===== config.mk =====
export PLATFORM = ihp-sg13g2
export DESIGN_NAME = cal_arbiter_rr_flat
export DESIGN_NICKNAME = d
export VERILOG_FILES = /design/src/rtl/cal_arbiter_rr_if.sv /design/src/rtl/cal_arbiter_rr.sv /design/src/flat_wrapper.sv
export SDC_FILE = /design/constraint.sdc
export NUM_CORES = 1
export LEC_CHECK = 0
export BUFFER_PORTS_ARGS = -buffer_cell sg13g2_buf_2
export CAP_MARGIN = 20
export CORE_MARGIN = 20
export CORE_UTILIZATION = 30
export CTS_CLUSTER_DIAMETER = 200
export CTS_CLUSTER_SIZE = 6
export DETAILED_ROUTE_END_ITERATION = 12
export GPL_TIMING_DRIVEN = 0
export SLEW_MARGIN = 20
export SYNTH_ARGS = -nofsm -noshare
export SYNTH_HDL_FRONTEND = slang
export SYNTH_SLANG_ARGS = --single-unit

===== constraint.sdc =====
create_clock -name clk -period 2 [get_ports clk]
set_input_delay 0.6 -clock clk [delete_from_list [all_inputs] [get_ports clk]]
set_output_delay 0.6 -clock clk [all_outputs]
set_load 0.01 [all_outputs]

===== src/rtl/cal_arbiter_rr_if.sv =====
// Requester-side bundle of the picture-memory port arbiter: request vector,
// mode select and the registered grant outputs.
interface cal_arbiter_rr_if #(
  parameter int N = 4
);
  localparam int IW = (N > 1) ? $clog2(N) : 1;

  logic [N-1:0]  req;
  logic          fixed_pri;
  logic [N-1:0]  grant;
  logic [IW-1:0] grant_id;
  logic          grant_valid;
  logic          preempt;

  modport master (
    output req, fixed_pri,
    input  grant, grant_id, grant_valid, preempt
  );

  modport slave (
    input  req, fixed_pri,
    output grant, grant_id, grant_valid, preempt
  );
endinterface


===== src/rtl/cal_arbiter_rr.sv =====
// N-way round-robin / fixed-priority arbiter for the shared picture-memory port,
// with hold-time preemption after MAX_HOLD cycles when another requester waits.
module cal_arbiter_rr #(
  parameter int N        = 4,
  parameter int MAX_HOLD = 16
) (
  input logic           clk,
  input logic           rst,
  cal_arbiter_rr_if.slave bus
);
  localparam int IW = $clog2(N);
  localparam int CW = (MAX_HOLD > 0) ? $clog2(MAX_HOLD + 1) : 1;

  typedef enum logic {IDLE, BUSY} state_t;

  state_t        state, state_nxt;
  logic [N-1:0]  grant_q, grant_nxt;
  logic [IW-1:0] id_q, id_nxt;
  logic [IW-1:0] rr_ptr, rr_nxt;
  logic          pre_q, pre_nxt;
  logic [CW-1:0] hold_q, hold_nxt;

  logic          owner_req, others, timeout, take;
  logic [N-1:0]  cand;
  logic [IW-1:0] rr_win, fx_win, win;
  logic          rr_hit;

  assign owner_req = (state == BUSY) && bus.req[id_q];
  assign others    = |(bus.req & ~grant_q);
  assign timeout   = (MAX_HOLD != 0) && owner_req && others && (hold_q == CW'(MAX_HOLD));
  // On preemption the owner's req is still high, so it must be masked out.
  assign cand      = timeout ? (bus.req & ~grant_q) : bus.req;

  always_comb begin
    rr_win = '0;
    rr_hit = 1'b0;
    for (int i = 1; i <= N; i++) begin
      int s;
      s = int'(rr_ptr) + i;
      if (s >= N) s = s - N;
      if (!rr_hit && cand[s[IW-1:0]]) begin
        rr_hit = 1'b1;
        rr_win = s[IW-1:0];
      end
    end
  end

  always_comb begin
    fx_win = '0;
    for (int i = N - 1; i >= 0; i--)
      if (cand[i]) fx_win = IW'(i);
  end

  assign win  = bus.fixed_pri ? fx_win : rr_win;
  assign take = (|cand) && ((state == IDLE) || !owner_req || timeout);

  // State register
  always_ff @(posedge clk) begin
    if (rst) begin
      state   <= IDLE;
      grant_q <= '0;
      id_q    <= '0;
      rr_ptr  <= IW'(N - 1);
      pre_q   <= 1'b0;
      hold_q  <= '0;
    end else begin
      state   <= state_nxt;
      grant_q <= grant_nxt;
      id_q    <= id_nxt;
      rr_ptr  <= rr_nxt;
      pre_q   <= pre_nxt;
      hold_q  <= hold_nxt;
    end
  end

  // Next state
  always_comb begin
    state_nxt = state;
    case (state)
      IDLE: if (|bus.req) state_nxt = BUSY;
      BUSY: if (!owner_req && !others) state_nxt = IDLE;
      default: state_nxt = IDLE;
    endcase
  end

  // Registered output values
  always_comb begin
    grant_nxt = grant_q;
    id_nxt    = id_q;
    rr_nxt    = rr_ptr;
    pre_nxt   = 1'b0;
    hold_nxt  = hold_q;
    if (take) begin
      grant_nxt = {{(N-1){1'b0}}, 1'b1} << win;
      id_nxt    = win;
      rr_nxt    = win;
      hold_nxt  = CW'(1);
      pre_nxt   = timeout;
    end else if (state == BUSY && !owner_req) begin
      grant_nxt = '0;
      hold_nxt  = '0;
    end else if (state == BUSY && MAX_HOLD != 0 && hold_q < CW'(MAX_HOLD)) begin
      hold_nxt  = hold_q + CW'(1);
    end
  end

  assign bus.grant       = grant_q;
  assign bus.grant_id    = id_q;
  assign bus.grant_valid = |grant_q;
  assign bus.preempt     = pre_q;
endmodule


===== src/flat_wrapper.sv =====
// flat-port wrapper written by rule: the top's interface ports become plain ports
module cal_arbiter_rr_flat 
#(
  parameter int N        = 4,
  parameter int MAX_HOLD = 16
)
  (clk, rst, bus_req, bus_fixed_pri, bus_grant, bus_grant_id, bus_grant_valid, bus_preempt);
  cal_arbiter_rr_if #(.N(N)) bus_i ();
  input logic clk;
  input logic rst;
  input wire logic [$bits(bus_i.req)-1:0] bus_req;
  input wire logic [$bits(bus_i.fixed_pri)-1:0] bus_fixed_pri;
  output wire logic [$bits(bus_i.grant)-1:0] bus_grant;
  output wire logic [$bits(bus_i.grant_id)-1:0] bus_grant_id;
  output wire logic [$bits(bus_i.grant_valid)-1:0] bus_grant_valid;
  output wire logic [$bits(bus_i.preempt)-1:0] bus_preempt;
  assign bus_i.req = bus_req;
  assign bus_i.fixed_pri = bus_fixed_pri;
  assign bus_grant = bus_i.grant;
  assign bus_grant_id = bus_i.grant_id;
  assign bus_grant_valid = bus_i.grant_valid;
  assign bus_preempt = bus_i.preempt;
  cal_arbiter_rr #(.N(N), .MAX_HOLD(MAX_HOLD)) u_core (.clk(clk), .rst(rst), .bus(bus_i));
endmodule

==> results of run 1 <==
power by group through the flow:
stage               combinational (mW)  sequential [mW]  clock, mW
finish                           0.123            0.441      0.167
global route                     0.136            0.444      0.185
CTS                              0.107            0.441      0.170
floorplan                       0.0683            0.444          0
global placement                 0.102            0.445          0
detailed placement               0.105            0.445          0
metal layers:
layer / vias to the layer above / global-route usage [%] / wire length (um)
Metal1: 534 / - / -
Metal2: 458 / 9.62 / 1880
Metal3: 50 / 5.38 / 1460
Metal4: 0 / 0.104 / 260
Metal5: - / 0 / 0
cell families (layout without fill, tap and decap cells):
logic type                count (synthesis)  in the layout  share of synthesized area, %
muxes                                     1              1                          2.17
xor gates and xnor gates                  3              3                          2.47
DFF                                      15             15                          41.8
buffers and inverters                    11             47                          4.54
other                                     1             15                         0.412
and+or+nand+nor                          54             54                          29.2
AOI/OAI and AO/OA                        32             32                          19.5
what timing repair did:
action / CTS / global route
resized for setup: 1 / 10
setup buffers: 4 / 10
setup endpoints to repair: 7 / 8
cloned: 0 / 0
pin swaps: 3 / 7
sequential cells by signal (all words and copies together) (netlist names):
register             cells
u_core.bus.grant         4
u_core.state             1
u_core.rr_ptr            2
u_core.bus.grant_id      2
u_core.bus.preempt       1
u_core.hold_q            5
worst reg2reg max path, delay by kind of cell (launching register included):
family	cells	stage delay [ns]
multiplexers	1	0.25
buffers and inverters	3	0.30
flip-flops	1	0.20
AND/OR/NAND/NOR	3	0.47
AO/OA/AOI/OAI	3	0.36
final timing paths:
check | start | end | slack, ns | cells past startpoint
hold reg to reg | u_core.bus.grant[0] | u_core.bus.grant[0] | 0.33 | 2
hold / removal | u_core.bus.grant[0] | u_core.bus.grant[0] | 0.33 | 2
setup reg to reg | u_core.bus.grant_id[1] | u_core.bus.grant[2] | 0.29 | 10
setup / recovery | bus_req[0] | u_core.bus.grant[2] | 0.06 | 11
final cells by class:
cell class | count | area (sq um) | area share [%]
clock buffers | 5 | 72.6 | 3.19
flip-flops and latches | 15 | 735 | 32.3
plain buffers | 2 | 30.8 | 1.36
repair buffers | 30 | 325 | 14.3
tie cells | 15 | 109 | 4.78
clock inverters | 1 | 5.44 | 0.239
inverters | 9 | 49.0 | 2.15
multi-input cells | 90 | 949 | 41.7
cell usage in the layout, fill, tap and decap left out, types with 2 or more instances in the layout:
cell type | synthesis | routed
nand2b_1 | 5 | 5
inv_1 | 9 | 10
nand3_1 | 6 | 6
nor3_1 | 5 | 5
nor2b_1 | 3 | 3
xnor2_1 | 2 | 2
nand2_1 | 8 | 8
buf_8 | 1 | 4
nor2_1 | 8 | 8
buf_1 | 1 | 16
a21oi_1 | 8 | 8
a21o_1 | 4 | 4
nand4_1 | 2 | 2
a221oi_1 | 6 | 6
or4_1 | 6 | 6
buf_4 | 0 | 5
tiehi | 1 | 15
dfrbpq_1 | 15 | 15
or2_1 | 2 | 2
o21ai_1 | 11 | 11
a22oi_1 | 3 | 3
and2_1 | 4 | 4
buf_2 | 0 | 11
==> out/results.txt, run 1 <==
Worst EP required -> 2.05 ns
Skew-Pair Late Insertion Delay -> 0.19 ns
final worst-path cycle share -> 96.9%
WS Path Type -> in -> reg
WP buf/inv -> 4
WHS -> 0.325 ns
Hold-fix buffers, CTS -> 0
Final Util -> 41.5%
Syn Inst Count -> 117
NetSw -> 0.152 mW
Cells after DPL -> 147
synth unique cells -> 28
worst rel slew slack -> 90.3%
TAP cells -> 0
CTS buffer count -> 5
drt pass-1 iters -> 4
largest cells by area after synthesis -> dfrbpq_1, o21ai_1, a221oi_1
Final min period -> 1.94 ns
Max-Cap Viols -> 0
sequential share of power -> 60.3%
1st-iter DRT viols -> 98
area grow syn2layout -> 29.3%
nets@finish -> 175
# port buffers -> 14
final instance area -> 2280 sq um
ys flop type -> dfrbpq_1
crit-path cells -> buf_8 > mux4_1 > nand2_2 > buf_1 > or4_1 > a22oi_1 > a21o_1 > buf_8 > buf_2 > nand3_1 > o21ai_1
share of layout cells above drive strength 1 -> 13.8%
All-Layer GR Usage -> 3.63%
Tightest Pin Transition -> 0.244 ns
f_max -> 516 MHz
register area share after synthesis -> 41.8%
first-pass GRT wire length -> 5.59 mm
fillers -> 363
number of remaining DRC errors -> 0
via count -> 1042
Critical Path AT -> 1.99 ns
Detail Route Antenna Nets -> 0
Starting Density -> 32.1%
most common cell in the synthesized netlist -> dfrbpq_1
CP endpoint kind -> flip-flop
H-Tree Level Count -> 2
Core Area -> 5480 sq um
maximum VDD drop -> 1.84 mV
routed length per instance -> 21.6 um
FP Rows -> 19
CP Launch Type -> input port
total grt overflow -> 0
internal power -> 0.579 mW
synthesized area per cell -> 15.0 sq um
biggest cell delay along the critical path -> 0.26 ns
die span in y -> 117 um
final wirelength -> 3.61 mm
clk sink count -> 15
outcome -> finished clean
largest net degree at the start of global routing -> 9
Clock transition at path regs -> 0.03 ns
antenna violations before repair -> 0
placed inst area -> 2000 sq um
Final Setup Violations -> 0
Cell Count, Final, Fillers Out -> 167
Crit path top cell by count -> buf_8
leading area contributor after synthesis -> dfrbpq_1
Die X -> 117 um
area share of the largest cell type after synthesis -> 41.8%
HPWL Detailed -> 2.66 mm
n_diodes -> 0
Max clock buf depth -> 2
Worst Hold Class -> reg -> reg
vias in the first global route -> 989
PD cells -> 321 nW/um^2
total power -> 0.731 mW
CTS Root Cell -> buf_4
max-fanout violation count -> 0
drt via density -> 6.24
Die ar. -> 13600 sq um
Lkg Pwr -> 207 nW
Worst Clk Skew -> 0.00825 ns
hold violation count in the final report -> 0
Comb pwr share -> 16.8%
Clk pwr share -> 22.8%
Pins Over Slew Limit -> 0
setup TNS -> 0 ns
slowest stage cell, crit path -> or4_1
critical path's top delay family -> simple AND/OR/NAND/NOR gates
Synth Register Bits -> 15
YS warnings -> 1
Final Worst Setup Slack -> 0.0612 ns
area of the mapped netlist -> 1760 sq um
Routability Congestion -> 0.465
dpl ws -> -0.322 ns
Net Sw Frac -> 20.8%
Post-synth top cells -> dfrbpq_1, o21ai_1, inv_1
Boundary Pins -> 15
CP Max Fanout -> 8
CTS tree -> done
No activity file was read; power rests on OpenSTA's default activity.
==> run 2, diff against run 1 <==
Settings changed: ABC_AREA set to 1.
==> out/results.txt, run 2 <==
outcome -> finished clean
FP Rows -> 21 (+2)
total grt overflow -> 0 (unchanged)
routed length per instance -> 17.9 um (-17%)
crit-path cells -> buf_8 > nand2_1 > nand2_2 > nor2_2 > nor2_2 > nand3_1 > nand3_1 > nand3_1 > nand2_2 > nand3b_1 > nand2_1 > nand2_2 > nor2_2 > nor2_2 > nor2_2 > nand2_2 > nand2_1
Worst EP required -> 2.07 ns (+0.02 ns)
Die X -> 122 um (+4.7%)
Worst Clk Skew -> 0.00588 ns (-0.00238 ns)
Worst Hold Class -> reg -> reg
Die ar. -> 14900 sq um (+9.6%)
CP Max Fanout -> 6 (-2)
Boundary Pins -> 15 (unchanged)
Pins Over Slew Limit -> 0 (unchanged)
synthesized area per cell -> 12.2 sq um (-19%)
drt pass-1 iters -> 4 (unchanged)
via count -> 1122 (+7.7%)
Top reg by flops -> u_core.hold_q
drt via density -> 5.32 (-15%)
final worst-path cycle share -> 94.1% (-2.8 points)
Tightest Pin Transition -> 0.258 ns (+0.0139 ns)
nets@finish -> 219 (+25%)
die span in y -> 122 um (+4.7%)
Clock transition at path regs -> 0.04 ns (about the same)
CTS buffer count -> 5 (unchanged)
n_diodes -> 0 (unchanged)
Hold-fix buffers, CTS -> 0 (unchanged)
Lkg Pwr -> 251 nW (+21%)
Cell Count, Final, Fillers Out -> 211 (+26%)
biggest cell delay along the critical path -> 0.18 ns (-0.08 ns)
All-Layer GR Usage -> 3.61% (-0.026 points)
Max clock buf depth -> 2 (unchanged)
area grow syn2layout -> 26.9%
WS Path Type -> in -> reg
CTS tree -> done
maximum VDD drop -> 2.10 mV (+14%)
leading area contributor after synthesis -> dfrbpq_1
clk sink count -> 15 (unchanged)
worst rel slew slack -> 89.7% (-0.55 points)
final instance area -> 2570 sq um (+13%)
HPWL Detailed -> 2.96 mm (+11%)
Final min period -> 1.88 ns (-0.0566 ns)
vias in the first global route -> 1085 (+9.7%)
Syn Inst Count -> 166 (+42%)
1st-iter DRT viols -> 48 (-51%)
slowest stage cell, crit path -> nand3_1
first-pass GRT wire length -> 5.95 mm (+6.3%)
synth unique cells -> 23 (-18%)
ys flop type -> dfrbpq_1
Critical Path AT -> 1.95 ns (-0.04 ns)
CP endpoint kind -> flip-flop
Crit path top cell by count -> nor2_2
commonest non-fill, non-tap cell in the layout -> nand2_1
area of the mapped netlist -> 2020 sq um (+15%)
TAP cells -> 0 (unchanged)
# port buffers -> 13 (-1)
Detail Route Antenna Nets -> 0 (unchanged)
placed inst area -> 2260 sq um (+13%)
f_max -> 531 MHz (+3.0%)
Synth Register Bits -> 15 (unchanged)
area share of the largest cell type after synthesis -> 36.4% (-5.4 points)
share of layout cells above drive strength 1 -> 30.8% (+17 points)
Cells after DPL -> 196 (+33%)
H-Tree Level Count -> 2 (unchanged)
Post-synth top cells -> nand2_1, nand3_1, dfrbpq_1
Starting Density -> 31.2% (-0.90 points)
CTS Root Cell -> buf_4
critical path's top delay family -> simple AND/OR/NAND/NOR gates
WP buf/inv -> 1 (-3)
most frequent cells in the layout -> nand2_1, nand2_2, nand3_1, dfrbpq_1, tiehi
CP Launch Type -> input port
YS warnings -> 1 (unchanged)
register area share after synthesis -> 36.4% (-5.4 points)
max-fanout violation count -> 0 (unchanged)
Max-Cap Viols -> 0 (unchanged)
largest net degree at the start of global routing -> 9 (unchanged)
hold violation count in the final report -> 0 (unchanged)
Skew-Pair Late Insertion Delay -> 0.18 ns (about the same)
most common cell in the synthesized netlist -> nand2_1
setup TNS -> 0 ns (unchanged)
number of remaining DRC errors -> 0 (unchanged)
total power -> 0.946 mW (+29%)
PD cells -> 369 nW/um^2 (+15%)
largest cells by area after synthesis -> dfrbpq_1, nand2_1, nand3_1
Routability Congestion -> 0.486 (+4.5%)
final wirelength -> 3.77 mm (+4.5%)
antenna violations before repair -> 0 (unchanged)
Core Area -> 6480 sq um (+18%)
max reg flops -> 5 (unchanged)
Final Setup Violations -> 0 (unchanged)
run 2: cell type report:
class | instances | area, sq um
Buffer | 2 | 14.5
Tie cell | 15 | 109
Fill cell | 444 | 3910
Sequential cell | 15 | 735
Timing Repair Buffer | 25 | 294
Inverter | 19 | 127
Clock inverter | 1 | 5.44
Clock buffer | 5 | 72.6
Multi-Input combinational cell | 129 | 1210
run 2: worst reg2reg max path: cells and delay by family, from the launching register on:
kind | cells | stage delay (ns)
flops | 1 | 0.26
simple gates | 16 | 1.32
run 2: through the flow:
stage	hold WS, ns	util [%]	worst slack (ns)
floorplan	0.277	-	0.236
global placement	0.292	34.6	-0.112
detailed placement	0.293	34.9	-0.288
CTS	0.303	36.5	0.00204
global route	0.327	39.6	-0.0108
finish	0.301	39.6	0.118
run 2: timing repair:
action,CTS,global route
setup buffers,2,7
resized for setup,0,28
cloned,0,0
pin swaps,1,18
endpoints found under the setup margin,7,9
endpoints found under the hold margin,0,0
run 2: routing by layer:
metal	share of wire [%]	global-route usage, %	vias to the layer above	routed length (um)
Metal5	0	0	-	0
Metal4	2.5	0	0	96
Metal3	47	6.24	16	1790
Metal2	50	8.44	490	1890
Metal1	-	-	616	-
run 2: path summary, 6_finish.rpt:
| check | startpoint | end | slack (ns) | cells past startpoint |
|---|---|---|---|---|
| setup / recovery | bus_req[1] | u_core.bus.grant[3] | 0.12 | 17 |
| hold / removal | u_core.hold_q[4] | u_core.hold_q[4] | 0.30 | 2 |
| setup reg to reg | u_core.bus.grant_id[0] | u_core.bus.grant[3] | 0.31 | 16 |
| hold reg to reg | u_core.hold_q[4] | u_core.hold_q[4] | 0.30 | 2 |
run 2: where the power goes:
group / total (mW) / switching (mW) / internal, mW
Clock: 0.167 / 0.0742 / 0.0930
Sequential: 0.477 / 0.0284 / 0.448
Combinational: 0.302 / 0.176 / 0.126
Total: 0.946 / 0.278 / 0.667
run 2: cell families (layout without fill, tap and decap cells):
| family | after synthesis | count (layout) | synth area share, % |
|---|---|---|---|
| and+or+nand+nor | 111 | 111 | 47.1 |
| AOI/OAI and AO/OA | 15 | 15 | 7.00 |
| other | 1 | 15 | 0.359 |
| DFF | 15 | 15 | 36.4 |
| xor gates and xnor gates | 3 | 3 | 2.15 |
| buffers and inverters | 21 | 52 | 7.00 |
